`src/rtl/apb_master_arbiter.sv`:
```
// ============================================================================
// apb_master_arbiter
// ----------------------------------------------------------------------------
// Shares one APB master port between NREQ internal requesters. A round-robin
// arbiter picks one pending request while the bus is idle, the FSM walks it
// through the APB SETUP and ACCESS phases, and the outcome (read data, slave
// error or pready timeout) is returned to the granted requester as a
// single-cycle completion pulse. A slave that never raises pready is
// abandoned after TIMEOUT+1 ACCESS cycles.
//
// Ports
//   pclk, rst             clock; synchronous active-high reset
//   req_valid/req_write   per-requester request and direction (1 = write)
//   req_addr/req_wdata    packed per-requester address / write data
//   req_ready             one-hot accept pulse (combinational, IDLE only)
//   rsp_valid             one-hot completion pulse
//   rsp_rdata             read data of the last completion (held)
//   rsp_err/rsp_tmo       completion status, pulsed with rsp_valid
//   paddr/pwdata/pwrite   APB request fields
//   psel/penable          APB phase controls
//   prdata/pready/pslverr APB slave response
// ============================================================================
module apb_master_arbiter #(
    parameter int NREQ    = 2,
    parameter int ADDR_W  = 32,
    parameter int DATA_W  = 32,
    parameter int TIMEOUT = 5
) (
    input  logic                     pclk,
    input  logic                     rst,
    input  logic [NREQ-1:0]          req_valid,
    input  logic [NREQ-1:0]          req_write,
    input  logic [NREQ*ADDR_W-1:0]   req_addr,
    input  logic [NREQ*DATA_W-1:0]   req_wdata,
    output logic [NREQ-1:0]          req_ready,
    output logic [NREQ-1:0]          rsp_valid,
    output logic [DATA_W-1:0]        rsp_rdata,
    output logic                     rsp_err,
    output logic                     rsp_tmo,
    output logic [ADDR_W-1:0]        paddr,
    output logic [DATA_W-1:0]        pwdata,
    output logic                     pwrite,
    output logic                     psel,
    output logic                     penable,
    input  logic [DATA_W-1:0]        prdata,
    input  logic                     pready,
    input  logic                     pslverr
);

    localparam int IDX_W = (NREQ > 1) ? $clog2(NREQ) : 1;
    localparam int CNT_W = (TIMEOUT > 0) ? $clog2(TIMEOUT + 1) : 1;

    typedef enum logic [1:0] {
        S_IDLE   = 2'd0,
        S_SETUP  = 2'd1,
        S_ACCESS = 2'd2
    } state_t;

    state_t             r_state;
    logic [IDX_W-1:0]   r_ptr;
    logic [IDX_W-1:0]   r_gnt;
    logic [CNT_W-1:0]   r_wait;
    logic [ADDR_W-1:0]  r_addr;
    logic [DATA_W-1:0]  r_wdata;
    logic               r_write;
    logic               r_psel;
    logic               r_penable;
    logic [NREQ-1:0]    r_rsp_valid;
    logic               r_rsp_err;
    logic               r_rsp_tmo;
    logic [DATA_W-1:0]  r_rsp_rdata;

    logic               w_gnt_found;
    logic [IDX_W-1:0]   w_gnt_idx;
    logic [IDX_W-1:0]   w_cand;
    logic [IDX_W-1:0]   w_ptr_next;
    logic [NREQ-1:0]    w_gnt_onehot;
    logic [ADDR_W-1:0]  w_sel_addr;
    logic [DATA_W-1:0]  w_sel_wdata;
    logic               w_sel_write;

    // Index of the requester 'offs' places after 'base', wrapping at NREQ.
    function automatic logic [IDX_W-1:0] wrap_idx(input logic [IDX_W-1:0] base,
                                                   input int offs);
        int sum;
        sum = int'(base) + offs;
        if (sum >= NREQ) begin
            sum = sum - NREQ;
        end
        return IDX_W'(sum);
    endfunction

    // Round-robin search: first valid requester at or after r_ptr.
    // NOTE: every signal assigned in always_comb gets a default at the top,
    // so no path leaves it unassigned and no latch is inferred.
    always_comb begin
        w_gnt_found = 1'b0;
        w_gnt_idx   = '0;
        w_cand      = '0;
        for (int i = 0; i < NREQ; i++) begin
            w_cand = wrap_idx(r_ptr, i);
            if (!w_gnt_found && req_valid[w_cand]) begin
                w_gnt_found = 1'b1;
                w_gnt_idx   = w_cand;
            end
        end
    end

    // Fields of the winning requester, selected without a variable part-select.
    always_comb begin
        w_sel_addr  = '0;
        w_sel_wdata = '0;
        w_sel_write = 1'b0;
        for (int i = 0; i < NREQ; i++) begin
            if (w_gnt_idx == IDX_W'(i)) begin
                w_sel_addr  = req_addr[i*ADDR_W +: ADDR_W];
                w_sel_wdata = req_wdata[i*DATA_W +: DATA_W];
                w_sel_write = req_write[i];
            end
        end
    end

    assign w_ptr_next   = (w_gnt_idx == IDX_W'(NREQ - 1)) ? '0 : w_gnt_idx + 1'b1;
    assign w_gnt_onehot = NREQ'(1) << r_gnt;

    // Accept is combinational so a requester sees req_ready in the same cycle
    // the grant is made; it is held off while reset is asserted.
    always_comb begin
        req_ready = '0;
        if (!rst && (r_state == S_IDLE) && w_gnt_found) begin
            req_ready[w_gnt_idx] = 1'b1;
        end
    end

    // NOTE: sequential state uses non-blocking assignments only, so every
    // register samples the values from before the clock edge.
    always_ff @(posedge pclk) begin
        if (rst) begin
            r_state     <= S_IDLE;
            r_ptr       <= '0;
            r_gnt       <= '0;
            r_wait      <= '0;
            r_addr      <= '0;
            r_wdata     <= '0;
            r_write     <= 1'b0;
            r_psel      <= 1'b0;
            r_penable   <= 1'b0;
            r_rsp_valid <= '0;
            r_rsp_err   <= 1'b0;
            r_rsp_tmo   <= 1'b0;
            r_rsp_rdata <= '0;
        end else begin
            // Completion status is a one-cycle pulse unless set below.
            r_rsp_valid <= '0;
            r_rsp_err   <= 1'b0;
            r_rsp_tmo   <= 1'b0;

            case (r_state)
                S_IDLE: begin
                    if (w_gnt_found) begin
                        r_gnt   <= w_gnt_idx;
                        r_ptr   <= w_ptr_next;
                        r_addr  <= w_sel_addr;
                        r_write <= w_sel_write;
                        r_wdata <= w_sel_write ? w_sel_wdata : '0;
                        r_psel  <= 1'b1;
                        r_state <= S_SETUP;
                    end
                end

                S_SETUP: begin
                    r_penable <= 1'b1;
                    r_wait    <= '0;
                    r_state   <= S_ACCESS;
                end

                S_ACCESS: begin
                    if (pready) begin
                        r_psel      <= 1'b0;
                        r_penable   <= 1'b0;
                        r_rsp_valid <= w_gnt_onehot;
                        r_rsp_err   <= pslverr;
                        r_rsp_rdata <= r_write ? '0 : prdata;
                        r_state     <= S_IDLE;
                    end else if (r_wait == CNT_W'(TIMEOUT)) begin
                        // Slave never answered: abort and report a timeout.
                        r_psel      <= 1'b0;
                        r_penable   <= 1'b0;
                        r_rsp_valid <= w_gnt_onehot;
                        r_rsp_err   <= 1'b1;
                        r_rsp_tmo   <= 1'b1;
                        r_rsp_rdata <= '0;
                        r_state     <= S_IDLE;
                    end else begin
                        r_wait <= r_wait + 1'b1;
                    end
                end

                default: begin
                    r_state <= S_IDLE;
                end
            endcase
        end
    end

    assign paddr     = r_addr;
    assign pwdata    = r_wdata;
    assign pwrite    = r_write;
    assign psel      = r_psel;
    assign penable   = r_penable;
    assign rsp_valid = r_rsp_valid;
    assign rsp_err   = r_rsp_err;
    assign rsp_tmo   = r_rsp_tmo;
    assign rsp_rdata = r_rsp_rdata;

endmodule

```
`config.mk`:
```
export PLATFORM = asap7
export DESIGN_NAME = apb_master_arbiter
export DESIGN_NICKNAME = d
export VERILOG_FILES = /design/src/rtl/apb_master_arbiter.sv
export SDC_FILE = /design/constraint.sdc
export NUM_CORES = 1
export LEC_CHECK = 0
export BUFFER_PORTS_ARGS = -buffer_cell BUFx2_ASAP7_75t_R
export CAP_MARGIN = 0
export CORE_MARGIN = 2
export CORE_UTILIZATION = 30
export CORNER = TC
export CTS_CLUSTER_SIZE = 24
export DETAILED_ROUTE_END_ITERATION = 8
export GPL_ROUTABILITY_DRIVEN = 0
export GPL_TIMING_DRIVEN = 0
export MAX_ROUTING_LAYER = M5
export SYNTH_ARGS = -nofsm -noshare
export SYNTH_HDL_FRONTEND = slang
export SYNTH_SLANG_ARGS = --single-unit
```
`constraint.sdc`:
```
# times in ps, capacitances in fF
create_clock -name pclk -period 360 [get_ports pclk]
set_input_delay 72 -clock pclk [delete_from_list [all_inputs] [get_ports pclk]]
set_output_delay 72 -clock pclk [all_outputs]
set_load 10 [all_outputs]
```
* Word-level counts from Yosys, hierarchy flattened
Cells that the tools add are included.
** Cells by class
- $add $sub $neg :: 5
- Order comparisons :: 6
- Equal/unequal tests :: 7
- Shift operators :: 1
- Muxes and demuxes :: 37
- Bitwise logic cells :: 1
- Reductions and logical operators :: 18
** Operator list (number)
- 32-bit 2-to-1 mux :: 6
- 1-bit 2-to-1 mux :: 18
- 2-bit 2-to-1 mux :: 6
- 2-bit AND reduction :: 4
- 1-bit by 2-bit < comparator with 1-bit output, second input constant :: 3
- 3-bit 2-to-1 mux :: 2
- 2-bit inequality test, second input constant :: 3
- 2-bit one-hot mux with 3 select lines :: 1
- 3-bit one-hot mux with 2 select lines :: 1
- 3-bit AND reduction :: 2
- 2-bit nonzero test :: 3
- 1-bit logical AND :: 4
- 1-bit one-hot mux with 2 select lines :: 2
- 3-bit by 1-bit adder with 3-bit output, second input constant :: 1
- 3-bit == test, second input constant :: 1
- 3-bit inequality test, second input constant :: 1
- 3-bit OR reduction :: 1
- 1-bit by 1-bit adder with 2-bit output, second input constant :: 1
- 2-bit by 1-bit == test with 1-bit output, second input constant :: 1
- 2-bit == test, second input constant :: 1
- 1-bit by 2-bit greater-or-equal comparator with 1-bit output, second input constant :: 1
- 2-bit greater-or-equal comparator, second input constant :: 1
- 1-bit logical NOT :: 2
- 2-bit logical NOT :: 1
- other kinds (7) :: 8
** Word-level totals
- Bits in registers :: 110
- Bits of input ports :: 168
- Output and inout bits :: 105
- Word-level logic and storage cells :: 88

* Longest topological paths before layout
Gate-level depths: netlist of run 1.
- Depth in word-level cells :: 13
- Depth in mapped cells :: 7
- Mapped depth without buffers :: 4

* Worst setup path before layout of run 1
Ideal clock, no wire load.
- Path type :: input to output
- From :: in req_valid[1]
- To :: out req_ready[0]
- Arrival :: 224.2 ps
- Required time :: 288.0 ps
- Path slack :: 63.8 ps
- Stages :: 5
- Path buffers :: 2
- Cell sequence :: BUFx12f > INVx8 > AO21x1 > BUFx2 > AND3x1
** Between the ends
- Cells in the longest elaborated chain, start to end :: 11
- Elaborated cells on any way between the ends :: 17
- Those cells by class :: 2 x order compare; 11 x mux; 4 x reduce/logical
** RTL lines
- from (decl) :: RTL line 31 : input logic [NREQ-1:0] req_valid,
- 1-bit 2-to-1 mux (implied by the code) (2 in a row) :: RTL line 102 : if (!w_gnt_found && req_valid[w_cand]) begin
- 1-bit 2-to-1 mux :: RTL line 102
- 1-bit logical NOT :: RTL line 102
- 1-bit logical AND :: RTL line 102
- 1-bit 2-to-1 mux :: RTL line 102
- 1-bit by 2-bit < comparator with 1-bit output (implied by the code) or 1-bit greater-or-equal comparator (tied branches) :: RTL line 131 : req_ready[w_gnt_idx] = 1'b1;
- 1-bit logical AND (implied by the code) :: RTL line 131
- 1-bit 2-to-1 mux (implied by the code) :: RTL line 131
- 1-bit demux with 1-bit select :: RTL line 131
- 2-bit 2-to-1 mux (*) :: RTL line 130 : if (!rst && (r_state == S_IDLE) && w_gnt_found) begin
- to (decl) :: RTL line 35 : output logic [NREQ-1:0] req_ready,
Every way passes the cells marked *; elsewhere a longest branch is shown, timed or not. The select of a mux whose other input is x is not followed.

* Final worst setup path of run 1
- From :: reg r_ptr
- To :: out req_ready[0]
** Between the ends
- Cells in the longest elaborated chain, start to end :: 13
- Elaborated cells on any way between the ends :: 24
- Those cells by class :: 3 x add/sub; 4 x order compare; 13 x mux; 4 x reduce/logical
** RTL lines
- from (decl) :: RTL line 60 : logic [IDX_W-1:0] r_ptr;
- from (signal assigned) :: RTL line 162 : r_ptr <= w_ptr_next;
- 1-bit by 2-bit greater-or-equal comparator with 1-bit output or 1-bit subtractor (tied branches) :: RTL line 87, 88
- 1-bit 2-to-1 mux :: RTL line 87 : if (sum >= NREQ) begin
- 1-bit 2-to-1 mux (implied by the code) (2 in a row) :: RTL line 102
- 1-bit 2-to-1 mux :: RTL line 102
- 1-bit logical NOT :: RTL line 102
- 1-bit logical AND :: RTL line 102
- 1-bit 2-to-1 mux :: RTL line 102
- 1-bit by 2-bit < comparator with 1-bit output (implied by the code) or 1-bit greater-or-equal comparator (tied branches) :: RTL line 131
- 1-bit logical AND (implied by the code) :: RTL line 131
- 1-bit 2-to-1 mux (implied by the code) :: RTL line 131
- 1-bit demux with 1-bit select :: RTL line 131
- 2-bit 2-to-1 mux (*) :: RTL line 130
Marked as above.

==> results of run 1 <==
## logic make-up (layout without fill, tap and decap cells)
logic type / count (synthesis) / in the layout / share of synthesized area, %
and+or+nand+nor: 188 / 188 / 19.23
AOI/OAI and AO/OA: 246 / 246 / 29.48
buffers and inverters: 222 / 512 / 16.60
DFF: 110 / 110 / 34.68
## worst max-delay path, cell delays in order, from the launching register on
cell      delay (ps)
DFFHQNx1          71
AO21x1            39
BUFx3             34
AND3x1            28
BUFx3             31
## what timing repair did
action | 4_1_cts | 5_1_grt
endpoints found under the setup margin | 2 | 2
hold endpoints to repair | 0 | 0
setup buffers | 2 | 2
hold buffers | 0 | 0
gates resized for setup | 5 | 2
pin swaps | 1 | 0
## flip-flops by register name, summed over array words and instances, names as in the netlist, 2 cells and up
register / flops
pwdata: 32
r_wait: 3
paddr: 32
rsp_valid: 2
rsp_rdata: 32
r_state: 2
## power by group through the flow
stage	clock [mW]	sequential (mW)	combinational, mW
after global routing	0.213	0.411	0.381
after global placement	0	0.426	0.364
after detailed placement	0	0.426	0.364
after CTS	0.204	0.410	0.367
after floorplan	0	0.425	0.276
final	0.198	0.410	0.364
## layout make-up
type / count / share of cell area, %
inverter: 145 / 5.519
sequential: 110 / 27.16
clock buffer: 11 / 0.9753
timing repair buffer: 274 / 17.04
multi-input combinational: 434 / 38.20
buffer: 77 / 7.519
clock inverter: 5 / 0.4321
tap: 128 / 3.160
## worst min-delay path by stage
stage               start           end  depth (start not counted)
CTS                   rst         r_ptr                          2
floorplan           r_gnt  rsp_valid[1]                          2
global route          rst        pwrite                          2
global placement    r_gnt  rsp_valid[0]                          1
finish                rst        pwrite                          2
detailed placement  r_gnt  rsp_valid[0]                          1
## per-layer routing
layer / vias up / track usage, % / routed length, um
M2: 3941 / 15.65 / 1102
M6: 0 / - / 0
M7: - / - / 0
M3: 526 / 12.69 / 1160
M5: 0 / 3.941 / 258
M1: 3151 / - / -
M4: 170 / 4.148 / 368
## metrics by stage
stage	util, %	total power, mW	hold WS, ps	setup WS (ps)	setup TNS (ps)
3_5_place_dp	38.33	0.7903	70.44	31.65	0
3_3_place_gp	38.33	0.7900	70.80	30.39	0
2_1_floorplan	-	0.7011	64.53	63.83	0
5_1_grt	39.06	1.006	11.58	-3.674	-3.674
4_1_cts	38.98	0.9812	14.42	-2.368	-2.368
6_report	39.06	0.9728	17.70	11.36	0
## cells in the final DEF, fill, tap and decap left out, types with 2 or more instances in the layout
| master | n |
|---|---|
| INVx5 | 2 |
| NOR2x1 | 2 |
| BUFx4f | 5 |
| AOI22x1 | 32 |
| DFFHQNx1 | 110 |
| OAI21x1 | 34 |
| AND2x2 | 35 |
| AND2x4 | 2 |
| BUFx2 | 305 |
| BUFx3 | 17 |
| BUFx12f | 5 |
| AND3x1 | 41 |
| BUFx8 | 7 |
| AO21x1 | 34 |
| OA211x2 | 33 |
| AOI211x1 | 2 |
| NAND2x1 | 33 |
| BUFx16f | 2 |
| OR3x1 | 32 |
| BUFx6f | 12 |
| OR4x1 | 2 |
| INVx6 | 2 |
| OR5x1 | 3 |
| INVx2 | 2 |
| OA21x2 | 109 |
| INVx1 | 141 |
| AND5x1 | 33 |
| BUFx4 | 9 |
==> metrics.md, run 1 <==
| Metric | Value |
|---|---|
| R2R Setup Slk | `80 ps` |
| Largest area contributor in the netlist | `DFFHQNx1` |
| Post-synth top area share | `34.68%` |
| DR iter-0 viols | `137` |
| Worst Path Arrival | `277 ps` |
| Sw power | `0.3679 mW` |
| Combinational share of power | `37.5%` |
| Port buffer count | `270` |
| Max clock buf depth | `2` |
| Io pins | `273` |
| Worst setup path class | `register to output pin` |
| Non-Filler Instances | `1184` |
| Synth top area cells | `DFFHQNx1 (35%), OA21x2 (12%), INVx1 (6.7%), AOI22x1 (5.0%), OAI21x1 (4.3%)` |
| Flop and latch count out of synthesis | `110` |
| P_leak | `113.2 nW` |
| FF-to-FF End | `pwdata[12]` |
| Vias in the first global route | `7402` |
| Mapped Nets | `934` |
| Worst setup SP type | `register` |
| Cells after synthesis | `766` |
| Final Critical Period | `348.6 ps` |
| Worst Setup EP | `req_ready[0]` |
| # DRC | `0` |
| Global-route wire length before repair | `4199 um` |
| Worst skew pair latency | `71 ps` |
| Fraction of layout cells with a size suffix above 1 | `52.46%` |
| CTS tree | `built` |
| Avg Cell Area, Syn | `0.1207 um2` |
| ANT nets after route | `0` |
| Count leader, synth | `INVx1` |
| R2r startpoint | `r_ptr` |
| Post-synth top cells | `INVx1 (141), DFFHQNx1 (110), OA21x2 (109)` |
| GRT overflow | `0` |
| Routed WL per cell | `2.441 um` |
| Seq/Total Area, Yosys | `34.68%` |
| Final hold viol count | `0` |
| Drt pass-1 iters | `4` |
| WL final | `2890 um` |
| Placed cells | `1164` |
| H-tree Lvls | `3` |
| Synthesis Warnings | `1` |
| Hpwl dp | `2295 um` |
| Status | `complete, no violations` |
| MaxCap Viol Count | `0` |
| TritonCTS Buffers | `9` |
| CTS root buf | `BUFx4` |
| Vias/cell | `6.578` |
| Synth async-reset ratio | `0%` |
| Worst-margin pin slew | `83.22 ps` |
| Synth Flop Type | `DFFHQNx1` |
| DIE WIDTH | `21.56 um` |
| Maximum vdd drop | `1970 uV` |
| Sw Ratio | `37.82%` |
| Vias | `7788` |
| Clock-pin slew on the worst setup and hold paths | `35 ps` |
| Placed cell areas | `115.9 um2` |
| Internal power | `0.6048 mW` |
| Final nets | `1219` |
| Number of diodes | `0` |
| All-Layer GR Usage | `9.559%` |
| Final Cycle Share | `96.84%` |
| FP Rows | `64` |
| Post-Syn Area | `92.48 um2` |
| Die Area | `464.7 um2` |
| Worst Skew | `5.619 ps` |
| Setup violators final | `0` |
| Footprint of the multi-input gates | `45.11 um2` |
| # clock sinks | `110` |
| Largest net degree at the start of global routing | `19` |
| Layout area overhead | `27.70%` |
| Crit path capture type | `output pin` |
| Sequential share of power | `42.2%` |
| Max Freq | `2868 MHz` |
| Slew headroom | `74.00%` |
| Starting density of the core | `30.59%` |
| Worst setup startpoint | `r_ptr` |
| Reg2reg path depth | `7` |
| Fill cell count | `1551` |
| Core box area | `302.3 um2` |
| FF/Latch Area | `32.08 um2` |
| Unrepaired setup endpoints after global routing | `yes` |
| Worst-path fanout max | `10` |
| Data required time at the worst endpoint | `288 ps` |
| Post-route design area | `118.1 um2` |
| Max-slew violations | `0` |
| Post-synth cell types | `33` |
| P per Cell Area | `8237 nW/um2` |
| Worst hold path class | `input pin to register` |
| Clk pwr share | `20.4%` |
| Die Ht | `21.56 um` |
No activity file was read; power rests on OpenSTA's default activity.
==> run 2, diff against run 1 <==
--- a/config.mk
+++ b/config.mk
@@ -5,6 +5,7 @@
 export SDC_FILE = /design/constraint.sdc
 export NUM_CORES = 1
 export LEC_CHECK = 0
+export ABC_AREA = 1
 export BUFFER_PORTS_ARGS = -buffer_cell BUFx2_ASAP7_75t_R
 export CAP_MARGIN = 0
 export CORE_MARGIN = 2
==> metrics.md, run 2 <==
| Metric | Value |
|---|---|
| H-tree Lvls | `3` |
| Final setup TNS | `0 ps` |
| MaxCap Viol Count | `0` |
| Worst setup SP type | `register` |
| Final Cycle Share | `95.16%` |
| Hold Path Origin | `pslverr` |
| Flop and latch count out of synthesis | `110` |
| # clock sinks | `110` |
| Final hold viol count | `0` |
| Worst-path fanout max | `7` |
| DIE WIDTH | `21.66 um` |
| Data required time at the worst endpoint | `288 ps` |
| Maximum vdd drop | `2070 uV` |
| Count leader, synth | `INVx1` |
| Synth top area cells | `DFFHQNx1 (34%), NAND2x1 (13%), AOI21x1 (13%), OAI21x1 (8.5%), INVx1 (8.4%)` |
| Io pins | `273` |
| Mapped Nets | `985` |
| P per Cell Area | `8063 nW/um2` |
| Post-synth cell types | `19` |
| Worst Path Arrival | `271 ps` |
| Final nets | `1268` |
| Max clock buf depth | `2` |
| Fin util | `39.27%` |
| CTS root buf | `BUFx4` |
| Synth async-reset ratio | `0%` |
| Vias in the first global route | `7157` |
| M4 Track Usage GR | `5.369%` |
| Core box area | `304.2 um2` |
| P_leak | `102.5 nW` |
| Seq/Total Area, Yosys | `34.27%` |
| Post-Syn Area | `93.60 um2` |
| Port buffer count | `270` |
| Slew headroom | `72.94%` |
| Drt pass-1 iters | `4` |
| Die Ht | `21.66 um` |
| Global-route wire length before repair | `4108 um` |
| Max-slew violations | `0` |
| Die Area | `469.3 um2` |
| Largest area contributor in the netlist | `DFFHQNx1` |
| Status | `complete, no violations` |
| Most frequent cells in the layout | `BUFx2 (318), INVx1 (178), NAND2x1 (136)` |
| Final Critical Period | `342.6 ps` |
| Hpwl dp | `2277 um` |
| Cells after synthesis | `817` |
| Number of diodes | `0` |
| Unrepaired setup endpoints after global routing | `no` |
| Avg Cell Area, Syn | `0.1146 um2` |
| Routed WL per cell | `2.224 um` |
| Worst hold path class | `input pin to register` |
| Post-synth top area share | `34.27%` |
| Worst setup path class | `register to output pin` |
| Worst-margin pin slew | `86.58 ps` |
| Max Freq | `2919 MHz` |
| FP Rows | `64` |
| Synthesis Warnings | `1` |
| R2r startpoint | `r_state[1]` |
| TritonCTS Buffers | `9` |
| Clock-pin slew on the worst setup and hold paths | `32 ps` |
| DR iter-0 viols | `122` |
| Tot Pwr | `0.9632 mW` |
| Fraction of layout cells with a size suffix above 1 | `35.42%` |
| GR peak layer | `M2` |
| # DRC | `0` |
| Crit path capture type | `output pin` |
| M2 Use GR | `14.23%` |
| Worst Skew | `4.571 ps` |
| WL final | `2740 um` |
| All-Layer GR Usage | `9.094%` |
| Worst skew pair latency | `68 ps` |
| Vias | `7219` |
| Post-synth top cells | `INVx1 (179), NAND2x1 (138), DFFHQNx1 (110)` |
| ANT nets after route | `0` |
| M3 GRT Util | `12.21%` |
| Layout area overhead | `27.62%` |
| Most common cell after layout, fill and taps aside | `BUFx2` |
| Largest net degree at the start of global routing | `18` |
| CTS tree | `built` |
| Fill cell count | `1679` |
| GRT overflow | `0` |
| Setup violators final | `0` |
| Starting density of the core | `30.77%` |
| Worst setup startpoint | `r_ptr` |
| Vias/cell | `5.860` |
| Synth Flop Type | `DFFHQNx1` |
## run 2: cell count changes after synthesis, sizes merged, moves of 30 or more
cell,change
INV,+35
OR4,+30
NAND2,+104
AND5,-33
AOI22,-32
OA21,-107
OR3,-31
AO21,-30
NAND3,+34
OAI21,+34
AOI21,+101
OA211,-33
## run 2: cell type report
class | instances | area [um2] | share of cell area (%)
well taps | 128 | 3.732 | 3.125
clock buffers | 13 | 1.837 | 1.538
inverters | 180 | 7.917 | 6.628
plain buffers | 59 | 4.636 | 3.881
multi-input cells | 468 | 49.12 | 41.12
clock inverters | 2 | 0.2333 | 0.1953
repair buffers | 272 | 19.90 | 16.66
flip-flops and latches | 110 | 32.08 | 26.85
## run 2: power by group
part	total [mW]	switching, mW	internal (mW)	leakage (nW)
Combinational	0.337	0.228	0.108	75.3
Clock	0.227	0.124	0.103	2.78
Sequential	0.399	0.00721	0.392	24.4
Total	0.963	0.360	0.603	102
## run 2: kinds of logic after synthesis
logic type / after synthesis / synth area share (%)
buffers and inverters: 239 / 13.38
DFF: 110 / 34.27
AOI/OAI and AO/OA: 176 / 21.78
xor gates and xnor gates: 1 / 0.1713
and+or+nand+nor: 291 / 30.40
## run 2: critical path: stages (launching register included)
cell,delay [ps]
DFFHQNx1,68
NAND2x2,23
NAND2x2,22
INVx3,20
AND3x1,34
BUFx4f,29
## run 2: final timing paths
check | endpoint | slack, ps | cells past startpoint
worst max register to register | rsp_rdata[16] | 74 | 7
worst min register to register | rsp_valid[0] | 62 | 1
worst min-delay path | rsp_err | 22 | 2
worst max-delay path | req_ready[1] | 17 | 5
## run 2: metal layers
metal / routed length [um] / up-vias
M1: - / 3090
M2: 1041 / 3573
M3: 1112 / 419
M4: 405 / 137
M5: 181 / 0
M6: 0 / 0
M7: 0 / -
## run 2: timing repair
action                                  in CTS  in global routing
setup buffers                                1                  1
pin swaps                                    0                  1
endpoints found under the setup margin       1                  1
gates resized for setup                      4                  2
hold buffers                                 0                  0
## run 2: per-stage QoR
| stage | worst slack, ps | instances | instance area, um2 | hold WS (ps) |
|---|---|---|---|---|
| 2_1_floorplan | 70.44 | 817 | 93.60 | 65.48 |
| 3_3_place_gp | 7.149 | 1215 | 117.0 | 66.80 |
| 3_5_place_dp | 5.666 | 1215 | 117.0 | 66.88 |
| 4_1_cts | 1.194 | 1231 | 119.3 | 18.85 |
| 5_1_grt | 2.582 | 1232 | 119.5 | 17.25 |
| 6_report | 17.42 | 1232 | 119.5 | 22.19 |
==> run 3, diff against run 2 <==
--- a/config.mk
+++ b/config.mk
@@ -9,13 +9,14 @@
 export BUFFER_PORTS_ARGS = -buffer_cell BUFx2_ASAP7_75t_R
 export CAP_MARGIN = 0
 export CORE_MARGIN = 2
-export CORE_UTILIZATION = 30
+export CORE_UTILIZATION = 50
 export CORNER = TC
 export CTS_CLUSTER_SIZE = 24
 export DETAILED_ROUTE_END_ITERATION = 8
 export GPL_ROUTABILITY_DRIVEN = 0
 export GPL_TIMING_DRIVEN = 0
 export MAX_ROUTING_LAYER = M5
+export PLACE_DENSITY = 0.81
 export SYNTH_ARGS = -nofsm -noshare
 export SYNTH_HDL_FRONTEND = slang
 export SYNTH_SLANG_ARGS = --single-unit
==> metrics.md, run 3 (synthesized netlist as in run 2, its figures left out) <==
| Metric | Value |
|---|---|
| CTS tree | `built` |
| Unrepaired setup endpoints after global routing | `no` |
| Vias/cell | `6.124` |
| M3 wire length | `951 um` |
| FF/Latch Area | `32.08 um2` |
| Routed WL per cell | `2.028 um` |
| Clock-pin slew on the worst setup and hold paths | `34 ps` |
| Crit path capture type | `output pin` |
| Layout area overhead | `27.29%` |
| Footprint of the multi-input gates | `49.12 um2` |
| M2 wire length | `925 um` |
| DIE WIDTH | `17.68 um` |
| Reg2reg path depth | `7` |
| Fin util | `64.86%` |
| Global-route wire length before repair | `3746 um` |
| Worst skew pair latency | `70 ps` |
| WL final | `2442 um` |
| Most common cell after layout, fill and taps aside | `BUFx2` |
| Data required time at the worst endpoint | `288 ps` |
| Core box area | `183.7 um2` |
| Maximum vdd drop | `2600 uV` |
| CTS root buf | `BUFx4` |
| Worst hold path class | `input pin to register` |
| Worst Skew | `6.207 ps` |
| Number of diodes | `0` |
| Final Critical Period | `343.6 ps` |
| All-Layer GR Usage | `12.10%` |
| DR iter-0 viols | `80` |
| Slew headroom | `74.19%` |
| Tot Pwr | `0.9576 mW` |
| Max Freq | `2910 MHz` |
| P_leak | `102.2 nW` |
| Hold Path Origin | `pslverr` |
| Max-slew violations | `0` |
| Worst setup startpoint | `r_ptr` |
| Drt pass-1 iters | `4` |
| Worst-margin pin slew | `82.60 ps` |
| Max clock buf depth | `2` |
| Starting density of the core | `50.95%` |
| Io pins | `273` |
| Non-Filler Instances | `1204` |
| FF-to-FF End | `penable` |
| R2r startpoint | `r_wait[0]` |
| Worst Setup EP | `req_ready[1]` |
| Worst Path Arrival | `272 ps` |
| Final nets | `1267` |
| Fill cell count | `1054` |
| MaxCap Viol Count | `0` |
| GRT overflow | `0` |
| Port buffer count | `270` |
| Post-cts hold buffer count | `0` |
| Die Ht | `17.68 um` |
| Worst-path fanout max | `7` |
| Vias in the first global route | `7111` |
| Final hold viol count | `0` |
| H-tree Lvls | `3` |
| P per Cell Area | `8037 nW/um2` |
| Worst setup SP type | `register` |
| TritonCTS Buffers | `9` |
| Most frequent cells in the layout | `BUFx2 (317), INVx1 (178), NAND2x1 (136)` |
| Worst setup path class | `register to output pin` |
| # clock sinks | `110` |
| # DRC | `0` |
| Vias | `7373` |
| Placed cells | `1187` |
| Setup violators final | `0` |
| Hpwl dp | `2008 um` |
| M4 wire len | `355 um` |
| Die Area | `312.7 um2` |
| Largest net degree at the start of global routing | `21` |
| FP Rows | `50` |
| ANT nets after route | `0` |
| R2R Setup Slk | `75 ps` |
| Final setup TNS | `0 ps` |
| Status | `complete, no violations` |
| Fraction of layout cells with a size suffix above 1 | `35.42%` |
| Hold slack final | `21.11 ps` |
| Final Cycle Share | `95.46%` |
run 3: changes by cell type in the layout (fill, tap and decap cells not counted):
cell and delta:
INVx5 +1, INVx6 -2, CKINVDCx5p33 +2, INVx3 +1, BUFx10 -2, BUFx2 -1, BUFx3 -1, INVx8 +1
CKINVDCx6p67 +1
run 3: metrics by stage:
step,worst slack [ps],instance area [um2]
2_1_floorplan,70.44,93.60
3_3_place_gp,18.47,116.2
3_5_place_dp,17.05,116.2
4_1_cts,1.107,119.0
5_1_grt,0.6340,119.1
6_report,16.35,119.1
run 3: final cells by class:
cell class                      count  area share (%)
Timing Repair Buffer              271           16.63
Buffer                             59           3.891
Sequential cell                   110           26.92
Clock buffer                       10           1.138
Inverter                          180           6.645
Clock inverter                      6           1.101
Multi-Input combinational cell    468           41.23
Tap cell                          100           2.447
run 3: report_power, final:
| group | internal, mW | total, mW | switching (mW) |
|---|---|---|---|
| Combinational | 0.108 | 0.334 | 0.226 |
| Clock | 0.0856 | 0.224 | 0.139 |
| Sequential | 0.392 | 0.399 | 0.00743 |
| Total | 0.585 | 0.958 | 0.372 |
run 3: layer usage:
| metal | share of wire [%] | global-route usage, % | vias up |
|---|---|---|---|
| M1 | - | - | 3089 |
| M5 | 8.6 | 5.082 | 0 |
| M3 | 39 | 14.90 | 459 |
| M7 | 0 | - | - |
| M2 | 38 | 19.91 | 3664 |
| M4 | 15 | 6.547 | 161 |
| M6 | 0 | - | 0 |
run 3: timing repair:
action / 4_1_cts / 5_1_grt
gates resized for setup: 4 / 2
pin swaps: 0 / 2
setup buffers: 0 / 1
endpoints found under the hold margin: 0 / 0
endpoints found under the setup margin: 1 / 1
run 3: how the worst min path moves through the flow:
stage | endpoint | slack [ps] | cells after the start
detailed placement | rsp_valid[0] | 68 | 1
global placement | rsp_valid[0] | 67 | 1
CTS | rsp_err | 18 | 2
finish | rsp_err | 21 | 2
floorplan | rsp_valid[0] | 65 | 1
global route | rsp_err | 14 | 2
run 3: worst max-delay path, stage by stage (launching register included):
cell and delay (ps):
DFFHQNx1 69, NAND2x2 25, NAND2x2 20, INVx3 20, AND3x1 35, BUFx4f 31
